File: config.mk
export PLATFORM = asap7
export DESIGN_NAME = rr_enable_arbiter
export DESIGN_NICKNAME = d
export VERILOG_FILES = /design/src/rtl/rr_enable_arbiter.sv
export SDC_FILE = /design/constraint.sdc
export NUM_CORES = 1
export LEC_CHECK = 0
export BUFFER_PORTS_ARGS = -buffer_cell BUFx2_ASAP7_75t_R
export CAP_MARGIN = 5
export CORE_AREA = 2.5 2.5 10.9 11.1
export CORNER = WC
export DETAILED_ROUTE_END_ITERATION = 8
export DIE_AREA = 0 0 13.4 13.6
export GPL_TIMING_DRIVEN = 0
export PLACE_DENSITY = 0.72
export SLEW_MARGIN = 10
export SYNTH_ARGS = -nofsm -noshare
export SYNTH_HDL_FRONTEND = slang
export SYNTH_SLANG_ARGS = --single-unit
File: constraint.sdc
# times in ps, capacitances in fF
create_clock -name C -period 630 [get_ports C]
set_input_delay 157.5 -clock C [delete_from_list [all_inputs] [get_ports C]]
set_output_delay 157.5 -clock C [all_outputs]
set_load 1 [all_outputs]
File: src/rtl/rr_enable_arbiter.sv
// rr_enable_arbiter: four-way round-robin arbiter with lockable hold that loads the owner's data into a shared register
module rr_enable_arbiter #(
    parameter int WIDTH    = 8,
    parameter int MAX_HOLD = 4
) (
    input  logic               C,
    input  logic               R,
    input  logic [3:0]         REQ,
    input  logic [3:0]         LOCK,
    input  logic [4*WIDTH-1:0] D,
    output logic [3:0]         GNT,
    output logic [WIDTH-1:0]   Q,
    output logic               E,
    output logic [1:0]         OWNER,
    output logic               BUSY
);
    typedef enum logic {IDLE, OWNED} state_t;
    localparam logic [3:0] HLIM = 4'(MAX_HOLD - 1);
    state_t           r_state, w_state_nx;
    logic [1:0]       r_ptr, r_owner, w_base, w_win;
    logic [3:0]       r_hcnt, r_gnt;
    logic [WIDTH-1:0] r_q;
    logic             w_any, w_hold;
    assign w_any  = |REQ;
    assign w_hold = r_state == OWNED && REQ[r_owner] && LOCK[r_owner] && r_hcnt < HLIM;
    // a releasing owner searches from just past itself, otherwise from the stored pointer
    assign w_base = r_state == OWNED ? r_owner + 2'd1 : r_ptr;
    // first requester at or after w_base, wrapping 3->0
    always_comb begin
        w_win = w_base;
        for (int k = 3; k >= 0; k--)
            if (REQ[w_base + 2'(k)]) w_win = w_base + 2'(k);
    end
    // any pending request keeps or puts the arbiter in OWNED (a hold implies a request)
    always_comb begin
        w_state_nx = w_any ? OWNED : IDLE;
    end
    // state register
    always_ff @(posedge C or posedge R) begin
        if (R) r_state <= IDLE;
        else   r_state <= w_state_nx;
    end
    // hold extends the current grant; otherwise release and re-arbitrate on the same edge
    always_ff @(posedge C or posedge R) begin
        if (R) begin
            r_ptr   <= '0;
            r_owner <= '0;
            r_hcnt  <= '0;
            r_gnt   <= '0;
            r_q     <= '0;
        end else if (w_hold) begin
            r_q    <= D[r_owner*WIDTH +: WIDTH];
            r_hcnt <= r_hcnt + 4'd1;
        end else begin
            if (r_state == OWNED) r_ptr <= r_owner + 2'd1;
            if (w_any) begin
                r_gnt   <= 4'b0001 << w_win;
                r_owner <= w_win;
                r_q     <= D[w_win*WIDTH +: WIDTH];
                r_hcnt  <= '0;
            end else begin
                r_gnt <= '0;
            end
        end
    end
    assign GNT   = r_gnt;
    assign Q     = r_q;
    assign E     = |r_gnt;
    assign OWNER = r_owner;
    assign BUSY  = r_state == OWNED;
endmodule

======== Word-level counts from Yosys, hierarchy flattened ========
Cells that the tools add are included.
word-level totals
  bits in registers ....................... 21
  bits of input ports ..................... 42
  word-level logic and storage cells ...... 51
operators by class
  $add $sub $neg .......................... 5
  $lt $le $gt $ge ......................... 6
  shift operators ......................... 3
  muxes and demuxes ....................... 23
  bitwise gates (word level) .............. 1
  reduce and logical (&&, ||, !) cells .... 7
operators with widths
  kind                                                        number
  indexed part select 32 x 6 -> 8 bit                         2
  2-to-1 mux 8 bit                                            2
  less-than comparator 2 x 3 -> 1 bit, second input constant  5
  binary-select mux 1 bit (select 2 bit)                      6
  2-to-1 mux 4 bit                                            3
  2-to-1 mux 2 bit                                            5
  OR reduction 4 bit                                          2
  2-to-1 mux 1 bit                                            7
  adder 2 x 1 -> 2 bit, second input constant                 2
  adder 2 bit, second input constant                          2
  adder 4 x 1 -> 4 bit, second input constant                 1
  less-than comparator 4 x 2 -> 1 bit, second input constant  1
  << shifter 1 x 2 -> 4 bit, first input constant             1
  logical AND 1 bit                                           3
  AND reduction 2 bit                                         1
  nonzero test 2 bit                                          1
  inverter 1 bit                                              1

======== Logic depth before layout (Yosys ltp) ========
Gate-level depths: netlist of the first run.
  depth after elaboration ................. 12
  mapped depth ............................ 9
  depth with buffers taken out ............ 7

======== Worst setup path before layout of the first run ========
No wires, ideal clock.
  path type ............................... input to register
  start point ............................. input port REQ[3]
  end point ............................... register r_q[0], in the netlist Q[0]
  library setup time ...................... 34.0 ps
  data arrival time ....................... 495.7 ps
  data required time ...................... 596.0 ps
  slack ................................... 100.3 ps
  stages on the path ...................... 9
  path through ............................ BUFx4f -> AOI211x1 -> OR3x1 -> AOI211x1 -> OR2x2 -> BUFx6f -> AO21x1 -> AO221x1 -> OA21x2
on the way
  longest elaborated chain between the ends .. 9
  elaborated cells on any way between the ends .. 22
  those cells by class .................... shift (1); mux (16); reduce/logical (5)
ends and longest elaborated chain
  item                                    RTL line  source
  start: declaration                      8         input logic [3:0] REQ,
  binary-select mux 1 bit (select 2 bit)  32        if (REQ[w_base + 2'(k)]) w_win = w_base + 2'(k);
  2-to-1 mux 1 bit (implied by the code)  32
  2-to-1 mux 2 bit (4 in a row)           32
  indexed part select 32 x 6 -> 8 bit     59        r_q <= D[w_win*WIDTH +: WIDTH];
  2-to-1 mux 8 bit                        56        if (w_any) begin
  2-to-1 mux 8 bit                        51        end else if (w_hold) begin
  end signal: assignment                  52        r_q <= D[r_owner*WIDTH +: WIDTH];
  end signal: assignment                  59
  end: declaration                        22        logic [WIDTH-1:0] r_q;
Several ways; a longest one is shown, not always the timed one. The select of a mux whose other input is x is not followed.
A chain may end at the register's enable or synchronous reset.

======== Worst setup path after layout of the first run ========
  start point ............................. register r_owner[1], in the netlist OWNER[1]
  end point ............................... register r_q[1], in the netlist Q[1]
on the way
  longest elaborated chain between the ends .. 12
  elaborated cells on any way between the ends .. 29
  those cells by class .................... add/sub (4); shift (2); mux (19); reduce/logical (4)
ends and longest elaborated chain
  item                                    RTL line  source
  start: declaration                      20        logic [1:0] r_ptr, r_owner, w_base, w_win;
  start signal: assignment                58        r_owner <= w_win;
  adder 2 x 1 -> 2 bit                    27        assign w_base = r_state == OWNED ? r_owner + 2'd1 : r_ptr;
  2-to-1 mux 2 bit                        -
  adder 2 bit                             32
  binary-select mux 1 bit (select 2 bit)  32
  2-to-1 mux 1 bit (implied by the code)  32
  2-to-1 mux 2 bit (4 in a row)           32
  indexed part select 32 x 6 -> 8 bit     59
  2-to-1 mux 8 bit                        56
  2-to-1 mux 8 bit                        51
Several ways; a longest one is shown, not always the timed one. The select of a mux whose other input is x is not followed.

==> results of run 1 <==
==> metrics by stage <==
stage	total power, mW	cell area [sq um]	utilization, %	hold slack [ps]
after CTS	0.297	34.6	49.7	88.5
after global routing	0.309	34.6	49.7	93.0
after floorplan	0.238	28.3	-	83.6
after global placement	0.276	34.2	49.1	89.8
final	0.297	34.6	49.7	88.5
after detailed placement	0.279	34.2	49.1	89.9
==> sequential cells by signal (all words and copies together) (netlist names) <==
signal  count
OWNER       2
GNT         4
r_ptr       2
r_hcnt      2
Q           8
BUSY        1
==> cell usage after synthesis, drive strengths merged <==
library cell / instances
AO21: 25
NAND2: 16
OA21: 24
AND2: 8
AO221: 10
DFFASRHQN: 19
OA33: 1
TIEHI: 1
OR4: 1
NAND3: 1
AOI221: 1
AND3: 13
XOR2: 1
NOR2: 9
AOI211: 3
AO32: 5
AO31: 2
BUF: 15
OR2: 11
INV: 35
OAI21: 8
OR3: 3
AND4: 1
AOI21: 3
AND5: 1
AOI22: 6
OA211: 10
==> kinds of logic after synthesis <==
logic type / synth area share (%)
AOI/OAI and AO/OA: 41.3
DFF: 26.2
other: 0.159
xor gates and xnor gates: 0.583
and+or+nand+nor: 20.8
buffers and inverters: 11.0
==> area by class of cell <==
cell class                 instances  area (sq um)  area share (%)
inverter                          35          1.59            4.59
multi-input combinational        163          17.2            49.8
timing repair buffer              56          4.08            11.8
tap                               62          1.81            5.23
sequential                        19          7.20            20.8
buffer                            15          1.43            4.13
clock buffer                       4         0.423            1.22
tie                               19         0.831            2.40
==> power by group through the flow <==
| stage | Clock (mW) | Combinational (mW) | Sequential (mW) |
|---|---|---|---|
| after floorplan | 0 | 0.180 | 0.0572 |
| after global placement | 0 | 0.218 | 0.0586 |
| after detailed placement | 0 | 0.220 | 0.0587 |
| after CTS | 0.0186 | 0.220 | 0.0580 |
| after global routing | 0.0193 | 0.231 | 0.0590 |
| final | 0.0185 | 0.220 | 0.0580 |
==> placed cells by master (no fill, tap or decap), types with 5 or more instances in the layout <==
cell type and count:
OR2x2 11, NOR2x1 9, AOI22x1 6, NAND2x1 16, INVx1 33, OAI21x1 8, AND2x2 8, OA21x2 24
DFFASRHQNx1 19, AO221x1 10, TIEHIx1 19, AO32x1 5, OA211x2 10, BUFx2 67, AO21x1 25, AND3x1 13
==> routing by layer <==
| layer | global-route usage, % | vias up |
|---|---|---|
| M1 | - | 962 |
| M3 | 10.5 | 199 |
| M7 | 0 | - |
| M4 | 1.66 | 35 |
| M2 | 11.0 | 1408 |
| M5 | 2.68 | 0 |
| M6 | 0 | 0 |
==> path summary, 6_finish.rpt <==
kind / depth (start not counted) / endpoint
setup / recovery: 9 / Q[1]$_DFFE_PP0P_
hold / removal: 1 / GNT[1]$_DFFE_PP0N_
setup reg to reg: 9 / Q[1]$_DFFE_PP0P_
hold reg to reg: 1 / GNT[1]$_DFFE_PP0N_
max in group asynchronous: 2 / r_ptr[0]$_DFFE_PP0N_
min in group asynchronous: 2 / Q[4]$_DFFE_PP0P_
==> flow_summary.ini, run 1 <==
[pwr]
clockPowerShare_pct = 6.2
switching_share_pct = 42.4
pwr-share-seq_pct = 19.6
p_leak_nw = 329
p_int_uw = 171
p_sw_uw = 126
pwr-share-comb_pct = 74.2
p_per_area_nw_per_um2 = 8570
ir_drop_uv = 2010

[yosys]
netlist-cell-type-count = 31
synth.avg_cell_area_sq_um = 0.118
netlist_area_sq_um = 27.5
ys_seq_elements = 19
synth_seq_area_share_pct = 26.2
yosysWarnings = 1
synthTopCellsByArea = DFFASRHQNx1 26%, OA21x2 8.9%, AO21x1 8.0%, AO221x1 5.3%, INVx1 5.2%
synth_top_area_share_pct = 26.2
synth_area_leader_cell = DFFASRHQNx1
synth_cells = 233

[routing]
dr_wl_m4_microns = 87
drt_pass1_iterations = 4
top_layer_used = M5
vias_per_cell = 6.98
wl_m3_microns = 383
wl_per_cell_microns = 2.20
wirelength_microns = 820
routedLengthm2_microns = 292
drt_iter0_markers = 88
drc = 0
via_count = 2604
final_antenna_net_count = 0

[cts]
cts_tree = built
clock_path_buffers = 2
postCtsSetupBuffers = 0
numCtsBuffers = 3
hold_buffers = 0
cts_resized = 0
cts_root_buffer = BUFx2
path_clk_slew_ps = 58
clock_sinks = 19
h-tree-depth = 1
clk_latency_ps = 71

[hold_path]
min-delay-start = GNT[1]$_DFFE_PP0N_
hp-class = register to register

[worst_setup_path]
start_kind = register
arrival_ps = 578
r2r_start = OWNER[1]$_DFFE_PP0P_
worst-setup-path-type = register to register
critPathCaptureType = register
worstPathRequired_ps = 680
critPathBufInv = 3
crit_start = OWNER[1]$_DFFE_PP0P_
rrSetupSlack_ps = 101
crit_slowest_cell = DFFASRHQNx1
crit_path_max_incr_delay_ps = 125
critical_path.cell_chain = INVx1 -> BUFx6f -> AOI211x1 -> AOI211x1 -> OR2x2 -> BUFx6f -> AO21x1 -> AO221x1 -> OA21x2
critical-path-top-delay-family = compound AO/OA/AOI/OAI gates
cp_max_fo = 10

[floorplanning]
start_util_pct = 39.5
rows = 31
io_pins = 58
die_w_microns = 13.4
fp.dieH_microns = 13.6
coreArea_sq_um = 69.6
dieArea_sq_um = 182

[timing]
max_freq_ghz = 1.89
tightest_slew_ps = 265
period_minus_slack_ps = 529
skew_ps = 7.51
hold_viol_final = 0
worst_slack_ps = 101
finalSetupViolCount = 0
setup_tns_ps = 0
final-max-slew-violation-count = 0
maxSlewHeadroom_pct = 17.1
finalCritPeriodShare_pct = 83.9
rsz0062_at_grt = false

[place]
port_buffers = 56
dp_hpwl_microns = 648
preCtsSetupSlack_ps = 60.2
dp_cells = 369
gp_congestion = 0.564

[global_routing]
grt_pass1_vias = 2361
track_usage_pct = 5.31
grt_overflow = 0
grt_max_degree = 20
grt_pass1_wl_microns = 1240

[finish]
fill_cells = 389
num_antenna_cells = 0
layout.nets = 354
syn_to_final_growth_pct = 25.8
layout.cells.non_filler = 373
drive_above_1_share_pct = 43.1

[run]
cap_violations = 0

[outcome]
status = finished clean
(Power assumes the default switching activity.)
==> run 2: changes to the inputs <==
Clock period 630 ps to 500 ps, I/O delays scaled along.
==> flow_summary.ini, run 2 (same netlist as run 1, synthesis figures left out) <==
[worst_setup_path]
crit_path_max_incr_delay_ps = 111
critical_path.cell_chain = BUFx6f -> XOR2x2 -> OAI21x1 -> OA211x2 -> OA21x2 -> NOR2x1 -> AO221x1 -> OA21x2
worstPathRequired_ps = 549
cp_max_fo = 10
critPathBufInv = 1
rrSetupSlack_ps = 14
critical-path-top-delay-family = compound AO/OA/AOI/OAI gates
arrival_ps = 535
crit_slowest_cell = DFFASRHQNx1
worst-setup-path-type = register to register
crit_top_cell = OA21x2
critPathCaptureType = register
start_kind = register

[place]
dp_hpwl_microns = 648
dp_cells = 369
port_buffers = 56
gp_congestion = 0.564

[finish]
num_antenna_cells = 0
layout.nets = 361
layout_commonest_cell = BUFx2
layout.cells.non_filler = 380
largest_register_ffs = 8
final_cell_mix = 72 x BUFx2, 33 x INVx1, 25 x AO21x1
drive_above_1_share_pct = 45.0
syn_to_final_growth_pct = 28.3

[timing]
rsz0062_at_grt = false
hold_viol_final = 0
period_minus_slack_ps = 486
final-max-slew-violation-count = 0
finalCritPeriodShare_pct = 97.2
finalSetupViolCount = 0
setup_tns_ps = 0
tightest_slew_ps = 265
max_freq_ghz = 2.06
skew_ps = 6.94
maxSlewHeadroom_pct = 17.3

[hold_path]
hp-class = register to register

[floorplanning]
io_pins = 58
die_w_microns = 13.4
rows = 31
start_util_pct = 39.5
coreArea_sq_um = 69.6
dieArea_sq_um = 182
fp.dieH_microns = 13.6

[cts]
path_clk_slew_ps = 56
cts_tree = built
clock_path_buffers = 2
numCtsBuffers = 3
clk_latency_ps = 70
cts_root_buffer = BUFx2
h-tree-depth = 1
clock_sinks = 19

[outcome]
status = finished clean

[routing]
vias_per_cell = 6.81
dr_wl_m4_microns = 95
drt_iter0_markers = 88
wl_m3_microns = 377
via_count = 2586
final_antenna_net_count = 0
top_layer_used = M5
wirelength_microns = 815
wl_per_cell_microns = 2.14
drc = 0
drt_pass1_iterations = 4
routedLengthm2_microns = 283

[global_routing]
grt_overflow = 0
grt_pass1_vias = 2363
grt_pass1_wl_microns = 1240
track_usage_pct = 5.32
grt_max_degree = 20

[pwr]
p_leak_nw = 340
switching_share_pct = 41.9
p_per_area_nw_per_um2 = 10900
p_int_uw = 223
pwr-share-seq_pct = 18.9
pwr-share-comb_pct = 75.1
p_sw_uw = 161
clockPowerShare_pct = 6.0
ir_drop_uv = 2580

[run]
cap_violations = 0
## run 2: cell count changes in the layout (fill, tap and decap cells not counted)
cell     change
NOR2x1       -1
BUFx2        +5
BUFx3        +1
NOR2x2       +1
AO221x1      -1
AO221x2      +1
BUFx6f       +1
## run 2: layer usage
layer / vias to the layer above / track usage [%]
M1: 976 / -
M2: 1363 / 11.1
M3: 208 / 10.5
M4: 39 / 1.66
M5: 0 / 2.68
M6: 0 / 0
M7: - / 0
## run 2: worst paths after layout
kind / startpoint / to / depth (start not counted)
max: OWNER[1]$_DFFE_PP0P_ / Q[1]$_DFFE_PP0P_ / 8
min: GNT[1]$_DFFE_PP0N_ / GNT[1]$_DFFE_PP0N_ / 1
max reg2reg: OWNER[1]$_DFFE_PP0P_ / Q[1]$_DFFE_PP0P_ / 8
min reg2reg: GNT[1]$_DFFE_PP0N_ / GNT[1]$_DFFE_PP0N_ / 1
max in group asynchronous: R / r_ptr[0]$_DFFE_PP0N_ / 2
min in group asynchronous: R / Q[6]$_DFFE_PP0P_ / 2
## run 2: power groups by stage
stage	clock (mW)	sequential, mW	combinational (mW)
6_report	0.0230	0.0724	0.288
5_1_grt	0.0243	0.0737	0.302
4_1_cts	0.0234	0.0724	0.280
3_5_place_dp	0	0.0740	0.277
3_3_place_gp	0	0.0738	0.274
2_1_floorplan	0	0.0720	0.227
## run 2: stage by stage
step                power [mW]  setup slack, ps  cell area, sq um  hold WS (ps)  util [%]
finish                   0.384             13.8              35.3          87.7      50.7
global route             0.400             1.57              35.3          93.0      50.7
CTS                      0.376             2.20              34.7          88.4      49.9
detailed placement       0.351            -37.3              34.2          89.9      49.1
global placement         0.348            -35.2              34.2          89.8      49.1
floorplan                0.299             2.80              28.3          83.6         -
## run 2: worst register-to-register path: cells and delay by family (launching register included)
family | cells | stage delay (ps)
AOI/OAI and AO/OA | 5 | 214
buffers and inverters | 1 | 44
DFF | 1 | 111
xor gates and xnor gates | 1 | 55
and+or+nand+nor | 1 | 43
## run 2: timing repair
| item | 4_1_cts | 5_1_grt |
|---|---|---|
| pin swaps | 1 | 2 |
| endpoints found under the setup margin | 9 | 13 |
| hold buffers | 0 | 0 |
| resized for setup | 0 | 5 |
| setup buffers | 2 | 5 |
## run 2: layout make-up
| cell class | count | area [sq um] |
|---|---|---|
| plain buffers | 15 | 1.52 |
| fillers | 387 | 34.3 |
| repair buffers | 63 | 4.59 |
| flip-flops and latches | 19 | 7.20 |
| clock buffers | 4 | 0.423 |
| multi-input cells | 163 | 17.3 |
| tie cells | 19 | 0.831 |
| well taps | 62 | 1.81 |
| inverters | 35 | 1.59 |
